[config.mk]
export PLATFORM = ihp-sg13g2
export DESIGN_NAME = bg_fg_classifier
export DESIGN_NICKNAME = d
export VERILOG_FILES = /design/src/rtl/bg_model_pkg.sv /design/src/rtl/bg_var_compare.sv /design/src/rtl/bg_fg_classifier.sv
export SDC_FILE = /design/constraint.sdc
export NUM_CORES = 1
export LEC_CHECK = 0
export ABC_AREA = 1
export ABC_CLOCK_PERIOD_IN_PS = 6800
export BUFFER_PORTS_ARGS = -buffer_cell sg13g2_buf_4
export CELL_PAD_IN_SITES_DETAIL_PLACEMENT = 2
export CELL_PAD_IN_SITES_GLOBAL_PLACEMENT = 2
export CORE_MARGIN = 25
export CORE_UTILIZATION = 39
export CTS_BUF_LIST = sg13g2_buf_8 sg13g2_buf_16
export DETAILED_ROUTE_END_ITERATION = 8
export PLACE_DENSITY_LB_ADDON = 0.05
export SLEW_MARGIN = 10
export SYNTH_ARGS = -nofsm -noshare
export SYNTH_HDL_FRONTEND = slang
export SYNTH_SLANG_ARGS = --single-unit
[constraint.sdc]
create_clock -name i_clk -period 6.8 [get_ports i_clk]
set_input_delay 1.36 -clock i_clk [delete_from_list [all_inputs] [get_ports i_clk]]
set_output_delay 1.36 -clock i_clk [all_outputs]
set_load 0.1 [all_outputs]
[src/rtl/bg_model_pkg.sv]
// Shared definitions for the per-pixel background model in SRAM.
// Used by both the background-update writer and the classifier reader.
package bg_model_pkg;

   localparam int H_MAX      = 640;
   localparam int V_MAX      = 480;
   localparam int LOG2N      = 4;
   localparam int SUM_W      = 12;
   localparam int SUMSQ_W    = 20;
   localparam int SUMSQ_LO_W = 4;
   localparam int H_W        = 10;
   localparam int V_W        = 9;
   localparam int ADDR_W     = 20;

   typedef enum logic [2:0] {
      S_IDLE,
      S_RD_LO,
      S_RD_HI,
      S_CALC,
      S_OUT
   } state_t;

   // Each pixel owns two consecutive words: low word at 2n, high word at 2n+1.
   function automatic logic [ADDR_W-1:0] pixel_addr(input logic [H_W-1:0] h,
                                                   input logic [V_W-1:0] v,
                                                   input logic           hi,
                                                   input int unsigned    h_max = H_MAX);
      int unsigned n;
      n = 32'(v) * h_max + 32'(h);
      return {n[ADDR_W-2:0], hi};
   endfunction

endpackage

[src/rtl/bg_var_compare.sv]
// Combinational mean/variance test of one pixel against its N-frame model.
// All arithmetic is scaled by N so it stays exact in integers.
module bg_var_compare
   import bg_model_pkg::*;
#(
   parameter int K2        = 9,
   parameter int VAR_FLOOR = 16
) (
   input  logic [7:0]         gray,
   input  logic [SUM_W-1:0]   sum,
   input  logic [SUMSQ_W-1:0] sumsq,
   output logic               fg,
   output logic [7:0]         mean
);

   localparam logic [23:0] FLOOR_SCALED = 24'(VAR_FLOOR << (2 * LOG2N));
   localparam logic [3:0]  K2_U         = 4'(K2);

   logic signed [12:0] diff;
   logic [11:0]        diff_mag;
   logic [23:0]        d2;
   logic [23:0]        sum_sq;
   logic signed [24:0] var_raw;
   logic [23:0]        var_clamped;
   logic [23:0]        var_eff;
   logic [27:0]        thresh;

   // A corrupt model can make N*sumsq - sum^2 negative; treat that as zero variance.
   always_comb begin
      diff        = $signed({1'b0, gray, {LOG2N{1'b0}}}) - $signed({1'b0, sum});
      diff_mag    = diff[12] ? 12'(-diff) : 12'(diff);
      d2          = 24'(diff_mag) * 24'(diff_mag);
      sum_sq      = 24'(sum) * 24'(sum);
      var_raw     = $signed({1'b0, sumsq, {LOG2N{1'b0}}}) - $signed({1'b0, sum_sq});
      var_clamped = var_raw[24] ? '0 : var_raw[23:0];
      var_eff     = (var_clamped > FLOOR_SCALED) ? var_clamped : FLOOR_SCALED;
      thresh      = 28'(K2_U) * 28'(var_eff);
      fg          = 28'(d2) > thresh;
      mean        = sum[SUM_W-1:LOG2N];
   end

endmodule

[src/rtl/bg_fg_classifier.sv]
// Foreground classifier: fetches each pixel's background model from shared SRAM
// and flags pixels that deviate from the mean by more than sqrt(K2) sigma.
module bg_fg_classifier #(
   parameter int H_MAX     = 640,
   parameter int V_MAX     = 480,
   parameter int K2        = 9,
   parameter int VAR_FLOOR = 16
) (
   input  logic        i_clk,
   input  logic        i_rst_n,
   input  logic        i_valid,
   output logic        o_ready,
   input  logic [7:0]  i_gray,
   input  logic        i_sof,
   input  logic        i_model_valid,
   output logic        o_sram_rd,
   output logic [19:0] o_sram_addr,
   input  logic        i_sram_gnt,
   input  logic [15:0] i_sram_dq,
   output logic        o_valid,
   input  logic        i_ready,
   output logic        o_fg,
   output logic [7:0]  o_gray,
   output logic [7:0]  o_mean
);

   import bg_model_pkg::*;

   localparam logic [H_W-1:0] H_LAST = H_W'(H_MAX - 1);
   localparam logic [V_W-1:0] V_LAST = V_W'(V_MAX - 1);

   state_t         state;
   state_t         next_state;
   logic [H_W-1:0] h;
   logic [V_W-1:0] v;
   logic [7:0]     gray_q;
   logic [7:0]     mean_q;
   logic [7:0]     calc_mean;
   logic           fg_q;
   logic           calc_fg;
   logic [15:0]    word_lo;
   logic [15:0]    word_hi;
   logic           accept;
   logic           handshake;

   assign accept    = (state == S_IDLE) && i_valid;
   assign handshake = (state == S_OUT) && i_ready;

   always_ff @(posedge i_clk or negedge i_rst_n) begin
      if (!i_rst_n) state <= S_IDLE;
      else          state <= next_state;
   end

   always_comb begin
      next_state = state;
      case (state)
         S_IDLE:  if (i_valid) next_state = i_model_valid ? S_RD_LO : S_OUT;
         S_RD_LO: if (i_sram_gnt) next_state = S_RD_HI;
         S_RD_HI: if (i_sram_gnt) next_state = S_CALC;
         S_CALC:  next_state = S_OUT;
         S_OUT:   if (i_ready) next_state = S_IDLE;
         default: next_state = S_IDLE;
      endcase
   end

   always_comb begin
      o_ready     = 1'b0;
      o_valid     = 1'b0;
      o_sram_rd   = 1'b0;
      o_sram_addr = '0;
      case (state)
         S_IDLE:  o_ready = 1'b1;
         S_RD_LO: begin
            o_sram_rd   = 1'b1;
            o_sram_addr = pixel_addr(h, v, 1'b0, H_MAX);
         end
         S_RD_HI: begin
            o_sram_rd   = 1'b1;
            o_sram_addr = pixel_addr(h, v, 1'b1, H_MAX);
         end
         S_OUT:   o_valid = 1'b1;
         default: ;
      endcase
   end

   // The counters name the pixel in flight; they advance only once it is delivered.
   always_ff @(posedge i_clk or negedge i_rst_n) begin
      if (!i_rst_n) begin
         h <= '0;
         v <= '0;
      end else if (accept && i_sof) begin
         h <= '0;
         v <= '0;
      end else if (handshake) begin
         if (h == H_LAST) begin
            h <= '0;
            v <= (v == V_LAST) ? '0 : v + 1'b1;
         end else begin
            h <= h + 1'b1;
         end
      end
   end

   always_ff @(posedge i_clk or negedge i_rst_n) begin
      if (!i_rst_n) begin
         gray_q  <= '0;
         fg_q    <= 1'b0;
         mean_q  <= '0;
         word_lo <= '0;
         word_hi <= '0;
      end else begin
         if (accept) begin
            gray_q <= i_gray;
            if (!i_model_valid) begin
               fg_q   <= 1'b0;
               mean_q <= '0;
            end
         end
         if (state == S_RD_LO && i_sram_gnt) word_lo <= i_sram_dq;
         if (state == S_RD_HI && i_sram_gnt) word_hi <= i_sram_dq;
         if (state == S_CALC) begin
            fg_q   <= calc_fg;
            mean_q <= calc_mean;
         end
      end
   end

   bg_var_compare #(
      .K2        (K2),
      .VAR_FLOOR (VAR_FLOOR)
   ) u_var_compare (
      .gray  (gray_q),
      .sum   (word_lo[SUM_W-1:0]),
      .sumsq ({word_hi, word_lo[15:SUM_W]}),
      .fg    (calc_fg),
      .mean  (calc_mean)
   );

   assign o_fg   = fg_q;
   assign o_gray = gray_q;
   assign o_mean = mean_q;

endmodule

==> flow_summary.ini, run 1 <==
[logic_synthesis]
yosys_register_bits = 71
ys_seq_area_share_pct = 14.1
synth_top_area_share_pct = 14.1
ys_types = 36
synthTopCellsByArea = dfrbpq_1 14%, xnor2_1 14%, nand2_1 12%
synth_area_per_cell_um2 = 10.7
synth_fp_nets = 2322
yosysWarningCount = 1
post-synth-top-area-cell = dfrbpq_1
syn_area_um2 = 24600
syn_inst = 2291

[cts]
clkSinkCount = 71
cts_tree = done
clock-root-buffer = buf_8
cts_buffer_depth = 2
hold_buffers = 0
clk_latency_ns = 0.31
htree_num_levels = 4
cts_buffers = 17
clk_pin_slew_worst_paths_ns = 0.03

[floorplanning]
die_w_um = 301
pin_count = 71
die_y_um = 301
tap_cells = 0
rows = 66
core_area_um2 = 62500
dieArea_um2 = 90700
start_util_pct = 39.3

[detailed_routing]
vias_per_cell = 5.69
drcViolationCount = 0
drt_iter0_drc = 613
wl_metal4_um = 794
wire_per_inst_um = 25.1
dr_total_vias = 13800
drt_pass1_iterations = 4
ant_nets = 0
route.metal3.wl_um = 26400
drt-metal2-wl_um = 33600
drt_wl_total_um = 60800

[sta]
max-slew-margin-rel_pct = 83.6
fmax_ghz = 0.161
final.period_utilization_pct = 91.5
finalCriticalPeriod_ns = 6.22
setup_viol = 0
drv_slew = 0
skew_ns = 0.0106
drv_fanout = 1
tightest_slew_ns = 0.411
final_hold_viol_count = 0

[final_layout]
syn_to_final_growth_pct = 6.86
n_antenna_cell = 0
final_util_pct = 42.0
drive_gt1_share_pct = 11.2
finalNonFillerCells = 2425
finalInstanceArea_um2 = 26300
layout.nets = 2449

[global_route]
grt_max_degree = 17
metal2_usage_pct = 22.0
grt_pass1_wl_um = 96500
track_usage_pct = 8.83
grt.busiest_layer = Metal2
gr-total-overflow = 0
antenna_found_initial = 0
grt.metal4_usage_pct = 0
grt.metal3_usage_pct = 14.1
grt_pass1_vias = 15100

[job]
maxCapViolCount = 0

[critical_path]
cp-start-kind = flop
cp_data_arrival_time_ns = 6.40
end_kind = flop
crit_path_frequent_cell = nand2_2
crit_slowest_cell = dfrbpq_1
cp_data_required_time_ns = 6.98
crit_type = flop to flop
cp_max_fo = 8
max_stage_delay_ns = 0.23
r2r_setup_slack_ns = 0.58

[placement]
port-buffer-count = 70
hpwl_um = 52300
place_congestion = 0.525
dp_cells = 2355
post_dp_cell_area_um2 = 25000

[run_status]
status = finished with violations
violations = max-fanout violations

[hold_path]
worst_hold_path_type = flop to flop
synthesized netlist by cell type:
cell and number:
and2_1 41, nor2b_2 5, buf_1 27, nand2b_2 5
and3_1 4, nand2b_1 60, a21oi_1 148, o21ai_1 143
nor3_2 1, inv_2 14, a21o_1 33, nor2b_1 86
nand3_1 82, a221oi_1 3, nor2_2 19, nor4_1 3
inv_1 266, xnor2_1 234, buf_8 16, inv_4 4
nand2_1 408, and2_2 1, mux2_1 4, a22oi_1 17
nand3b_1 2, nor3_1 26, buf_16 5, nor2_1 265
dfrbpq_1 71, xor2_1 167, or2_1 3, nand2_2 91
buf_4 13, nand4_1 6, a21oi_2 11, buf_2 7
path summary, 6_finish.rpt:
check | start | end | cells past startpoint
max reg2reg | word_lo[2] | o_fg | 62
min | o_mean[4] | o_mean[4] | 2
max in group asynchronous | i_rst_n | word_lo[0] | 5
min in group asynchronous | i_rst_n | h[9] | 1
min reg2reg | o_mean[4] | o_mean[4] | 2
max | word_lo[2] | o_fg | 62
layout by cell type (no fill, tap or decap), types with 23 or more instances in the layout:
cell type / n
o21ai_1: 143
a21o_1: 33
nor2_1: 261
xnor2_1: 234
a21oi_1: 146
inv_1: 272
nand2_2: 93
xor2_1: 167
buf_4: 73
and2_1: 41
nand2b_1: 60
nor3_1: 26
nor2b_1: 85
buf_1: 89
nor2_2: 23
nand3_1: 82
dfrbpq_1: 67
nand2_1: 406
repair_timing:
item,CTS,global route
resized for setup,0,26
setup buffers,1,43
setup endpoints to repair,1,1
pin swaps,1,23
worst max-delay path, delay by kind of cell (launching register included):
family | cells | cell delay, ns
DFF | 1 | 0.23
buffers and inverters | 6 | 0.73
AOI/OAI and AO/OA | 4 | 0.61
xor gates and xnor gates | 5 | 0.76
and+or+nand+nor | 47 | 3.77
area by class of cell:
type	count	area [um2]
repair buffers	176	1890
flip-flops and latches	71	3490
multi-input cells	1868	18500
clock buffers	17	749
inverters	284	1600
clock inverters	9	49.0
fillers	4620	36200
sequential cells by signal, summed over array words and instances (netlist names):
| register | cells |
|---|---|
| word_hi | 16 |
| word_lo | 16 |
| h | 10 |
| v | 9 |
| o_gray | 8 |
| o_mean | 8 |
| state | 3 |
| o_fg | 1 |
through the flow:
| stage | setup slack, ns | setup TNS (ns) | hold slack (ns) |
|---|---|---|---|
| final | 0.578 | 0 | 0.298 |
| after global routing | -0.0741 | -0.0741 | 0.314 |
| after CTS | 0.0124 | 0 | 0.304 |
| after detailed placement | -0.0483 | -0.0483 | 0.291 |
| after global placement | 0.266 | 0 | 0.281 |
| after floorplan | 1.50 | 0 | 0.268 |
routing by layer:
| layer | up-vias | share of wire [%] |
|---|---|---|
| Metal5 | - | 0 |
| Metal4 | 0 | 1.3 |
| Metal3 | 96 | 43 |
| Metal2 | 6298 | 55 |
| Metal1 | 7414 | - |
cells by family (layout without fill, tap and decap cells):
| family | after synthesis | in the layout | synth area share, % |
|---|---|---|---|
| AND/OR/NAND/NOR | 1108 | 1108 | 37.1 |
| buffers and inverters | 352 | 486 | 10.8 |
| AO/OA/AOI/OAI | 355 | 355 | 14.0 |
| multiplexers | 4 | 4 | 0.295 |
| XOR/XNOR | 401 | 401 | 23.7 |
| flip-flops | 71 | 71 | 14.1 |
Power of run 1 is not shown: default switching activity piles up to over one toggle a cycle in this logic, so the estimate is an artifact.
==> run 2, diff against run 1 <==
Settings changed: BUFFER_PORTS_ARGS -buffer_cell sg13g2_buf_4 to unset, CORE_MARGIN 25 to unset, CORE_UTILIZATION 39 to 40, DONT_BUFFER_PORTS set to 1.
==> run 2 against run 1 <==
Effect of this change:
- the flow still finishes with violations (max-fanout violations)
- fmax is 1.7% higher
- critical path depth is 10 lower
- final area shrank 3.8%
- flip-flop and latch count did not move
- sequential share of layout area is 0.52 points higher
- via count shrank 1.4%
==> flow_summary.ini, run 2 (synthesized netlist as in run 1, its figures left out) <==
[global_route]
track_usage_pct = 9.68
antenna_found_initial = 0
gr-total-overflow = 0
grt_max_degree = 72
grt_pass1_vias = 14700
grt_pass1_wl_um = 94200

[final_layout]
final_util_pct = 41.6
n_antenna_cell = 0
final_cell_mix = 406 x nand2_1, 272 x inv_1, 258 x nor2_1
layout_commonest_cell = nand2_1
multi_input_area_um2 = 18500
fill_cells = 4527
regArea_um2 = 3490
syn_to_final_growth_pct = 2.83
drive_gt1_share_pct = 8.96
reg_top3 = word_hi (16), word_lo (16), h (10)
layout.nets = 2380

[detailed_routing]
vias_per_cell = 5.78
ant_nets = 0
drt_pass1_iterations = 4
dr_total_vias = 13600
wire_per_inst_um = 25.4
drt_wl_total_um = 59800
drcViolationCount = 0
drt_iter0_drc = 607

[critical_path]
end_kind = flop
r2r_cells = 52
cp_max_fo = 7
cp-start-kind = flop
cp_data_required_time_ns = 6.98
crit_path_frequent_cell = a21oi_2
cp_data_arrival_time_ns = 6.30
crit_type = flop to flop
crit_slowest_cell = xnor2_1
max_stage_delay_ns = 0.30

[cts]
htree_num_levels = 4
cts_tree = done
cts_buffers = 17
clk_pin_slew_worst_paths_ns = 0.03
clk_latency_ns = 0.31
clkSinkCount = 71
cts_buffer_depth = 2
clock-root-buffer = buf_8
hold_buffers = 0

[sta]
drv_fanout = 1
skew_ns = 0.0161
setup_viol = 0
max-slew-margin-rel_pct = 43.8
final.period_utilization_pct = 89.9
fmax_ghz = 0.164
tightest_slew_ns = 1.41
drv_slew = 0
final_hold_viol_count = 0
finalCriticalPeriod_ns = 6.11

[floorplanning]
core_area_um2 = 60700
pin_count = 71
rows = 65
tap_cells = 0
start_util_pct = 40.5
die_w_um = 283
die_y_um = 283
dieArea_um2 = 80000

[placement]
place_congestion = 0.550
port-buffer-count = 0
hpwl_um = 50700

[run_status]
violations = max-fanout violations
status = finished with violations

[hold_path]
worst_hold_path_type = flop to flop
holdPathStages = 2

[job]
maxCapViolCount = 0
-- run 2: changes by cell type in the layout (fill, tap and decap cells not counted), sizes merged --
cell  change
buf      -69
-- run 2: routing by layer --
metal | track usage [%] | wire length (um) | vias up | part of all wire, %
Metal1 | - | - | 7283 | -
Metal2 | 23.9 | 32600 | 6225 | 55
Metal3 | 15.6 | 26300 | 109 | 44
Metal4 | 0.0859 | 924 | 0 | 1.5
Metal5 | 0 | 0 | - | 0
-- run 2: critical path: cells and delay by family (launching register included) --
family,cells,cell delay [ns]
compound gates,14,1.53
flops,1,0.24
xor+xnor,9,1.55
buf+inv,7,0.75
simple gates,22,1.91
-- run 2: final timing paths --
path	slack, ns	start	endpoint
worst min-delay path	0.30	word_hi[10]	word_hi[10]
worst max-delay path	0.69	word_lo[0]	o_fg
worst min register to register	0.30	word_hi[10]	word_hi[10]
worst max register to register	0.69	word_lo[0]	o_fg
min in group asynchronous	1.16	i_rst_n	h[1]
max in group asynchronous	5.58	i_rst_n	word_lo[3]
-- run 2: stage by stage --
step	setup slack, ns	setup TNS [ns]	instance area [um2]	std cells	hold slack, ns
2_1_floorplan	1.50	0	24600	2291	0.268
3_3_place_gp	0.479	0	23900	2270	0.286
3_5_place_dp	0.226	0	23900	2270	0.285
4_1_cts	0.152	0	24700	2296	0.295
5_1_grt	-0.103	-0.103	25300	2356	0.309
6_report	0.685	0	25300	2356	0.297
-- run 2: area by class of cell --
type,instances,share of cell area [%]
clock buffers,17,2.96
clock inverters,9,0.194
inverters,284,6.32
multi-input cells,1868,73.2
flip-flops and latches,71,13.8
repair buffers,107,3.56
-- run 2: timing repair --
item	in CTS	in global routing
endpoints found under the setup margin	0	1
gates resized for setup	0	40
setup buffers	0	60
Power of run 2 is left out for the same reason.
==> run 3, diff against run 2 <==
--- a/config.mk
+++ b/config.mk
@@ -8,6 +8,6 @@
 export ABC_AREA = 1
-export ABC_CLOCK_PERIOD_IN_PS = 6800
+export ABC_CLOCK_PERIOD_IN_PS = 7100
 export CELL_PAD_IN_SITES_DETAIL_PLACEMENT = 2
 export CELL_PAD_IN_SITES_GLOBAL_PLACEMENT = 2
-export CORE_UTILIZATION = 40
+export CORE_UTILIZATION = 43
 export CTS_BUF_LIST = sg13g2_buf_8 sg13g2_buf_16
==> constraint.sdc (replaced) <==
create_clock -name i_clk -period 7.1 [get_ports i_clk]
set_input_delay 1.42 -clock i_clk [delete_from_list [all_inputs] [get_ports i_clk]]
set_output_delay 1.42 -clock i_clk [all_outputs]
set_load 0.005 [all_outputs]
==> run 3 against run 2 <==
Effect of this change:
- critical endpoint unchanged
- via count decreased by 0.25%
- the flow still finishes with violations (max-fanout violations)
- largest cell class unchanged
- routed wire length is 0.40% lower
- utilization rose by 2.7 points
- non-clock buffer count decreased by 51
- cell count is 2.2% lower
- count of clock-buffer cells in the layout did not move
- critical path depth increased by 1
==> flow_summary.ini, run 3 (synthesized netlist as in run 1, its figures left out) <==
[cts]
cts_buffer_depth = 2
clock-root-buffer = buf_8
htree_num_levels = 4
hold_buffers = 0
clk_pin_slew_worst_paths_ns = 0.03
clk_latency_ns = 0.31
cts_buffers = 17
cts_tree = done
clkSinkCount = 71

[final_layout]
syn_to_final_growth_pct = 0.708
reg_top3 = word_hi (16), word_lo (16), h (10)
layout.nets = 2329
layout_commonest_cell = nand2_1
n_antenna_cell = 0
fill_cells = 4176
final_cell_mix = 408 x nand2_1, 274 x inv_1, 265 x nor2_1
drive_gt1_share_pct = 7.81

[critical_path]
cp-start-kind = flop
cp_data_arrival_time_ns = 6.56
end_kind = flop
cp_max_fo = 8
max_stage_delay_ns = 0.30
crit_slowest_cell = dfrbpq_1
rr_startpoint = word_lo[5]
r2r_setup_slack_ns = 0.72
crit_type = flop to flop
cp_data_required_time_ns = 7.28
r2r_cells = 53
rr_endpoint = o_fg

[detailed_routing]
drt_wl_total_um = 59600
wl_metal4_um = 1080
drt_pass1_iterations = 5
drt_iter0_drc = 496
drt-metal2-wl_um = 31900
vias_per_cell = 5.89
drcViolationCount = 0
wire_per_inst_um = 25.8
ant_nets = 0
dr_total_vias = 13600
top_layer = Metal4
route.metal3.wl_um = 26600

[sta]
final_hold_viol_count = 0
setup_viol = 0
rsz0062_at_grt = false
final.period_utilization_pct = 89.9
finalCriticalPeriod_ns = 6.38
fmax_ghz = 0.157
drv_slew = 0
drv_fanout = 1
max-slew-margin-rel_pct = 78.9
setup_tns_ns = 0
setup_ws_ns = 0.718
skew_ns = 0.0199
tightest_slew_ns = 0.528

[run_status]
violations = max-fanout violations
status = finished with violations

[global_route]
antenna_found_initial = 0
grt_pass1_vias = 15100
track_usage_pct = 10.4
gr-total-overflow = 0
grt_pass1_wl_um = 95600
grt_max_degree = 72

[floorplanning]
die_w_um = 274
core_area_um2 = 55900
rows = 62
die_y_um = 274
start_util_pct = 44.0
tap_cells = 0
dieArea_um2 = 75100
pin_count = 71

[hold_path]
worst_hold_path_type = flop to flop
holdPathStages = 2
holdPathEnd = word_hi[15]
min-delay-start = word_hi[15]

[placement]
place_congestion = 0.545
hpwl_um = 50900
port-buffer-count = 0
post-place-ws_ns = 0.638

[job]
maxCapViolCount = 0
-- run 3: cell types whose count changed in the layout (fill, tap and decap cells not counted), moves of 3 or more --
cell,change
nor2_2,-7
dfrbpq_1,+4
dfrbpq_2,-4
buf_2,-6
nor2_1,+7
buf_8,-3
buf_4,-6
buf_1,-36
-- run 3: timing repair --
action	in CTS	in global routing
setup buffers	0	9
gates resized for setup	0	11
endpoints found under the setup margin	0	1
-- run 3: layout make-up --
type                            count  area, um2  share of cell area, %
Multi-Input combinational cell   1868      18500                   74.6
Sequential cell                    71       3480                   14.0
Inverter                          284       1590                   6.44
Clock buffer                       17        749                   3.03
Timing Repair Buffer               56        426                   1.72
Clock inverter                      9       49.0                  0.198
-- run 3: routing by layer --
metal	GRT usage [%]	vias to the layer above
Metal1	-	7194
Metal5	0	-
Metal4	0.312	0
Metal3	16.9	119
Metal2	25.2	6270
-- run 3: metrics by stage --
| stage | cells | hold slack, ns | instance area (um2) | util [%] |
|---|---|---|---|---|
| finish | 2305 | 0.299 | 24800 | 44.3 |
| detailed placement | 2270 | 0.290 | 23900 | 42.7 |
| floorplan | 2291 | 0.268 | 24600 | - |
| global placement | 2270 | 0.281 | 23900 | 42.7 |
| CTS | 2296 | 0.299 | 24700 | 44.1 |
| global route | 2305 | 0.324 | 24800 | 44.3 |
-- run 3: worst max path at each step --
stage	startpoint	endpoint	slack, ns	cells past startpoint
6_report	word_lo[5]	o_fg	0.72	53
5_1_grt	word_lo[5]	o_fg	0.03	53
4_1_cts	word_lo[3]	o_fg	0.57	56
3_5_place_dp	word_lo[4]	o_fg	0.64	52
3_3_place_gp	word_lo[4]	o_fg	0.90	52
2_1_floorplan	word_lo[1]	o_fg	1.98	56
-- run 3: critical path: cells and delay by family (launching register included) --
kind,cells,cell delay (ns)
flops,1,0.30
xor+xnor,11,1.78
simple gates,21,1.69
compound gates,13,1.35
buf+inv,8,1.11
Power of run 3 is left out for the same reason.
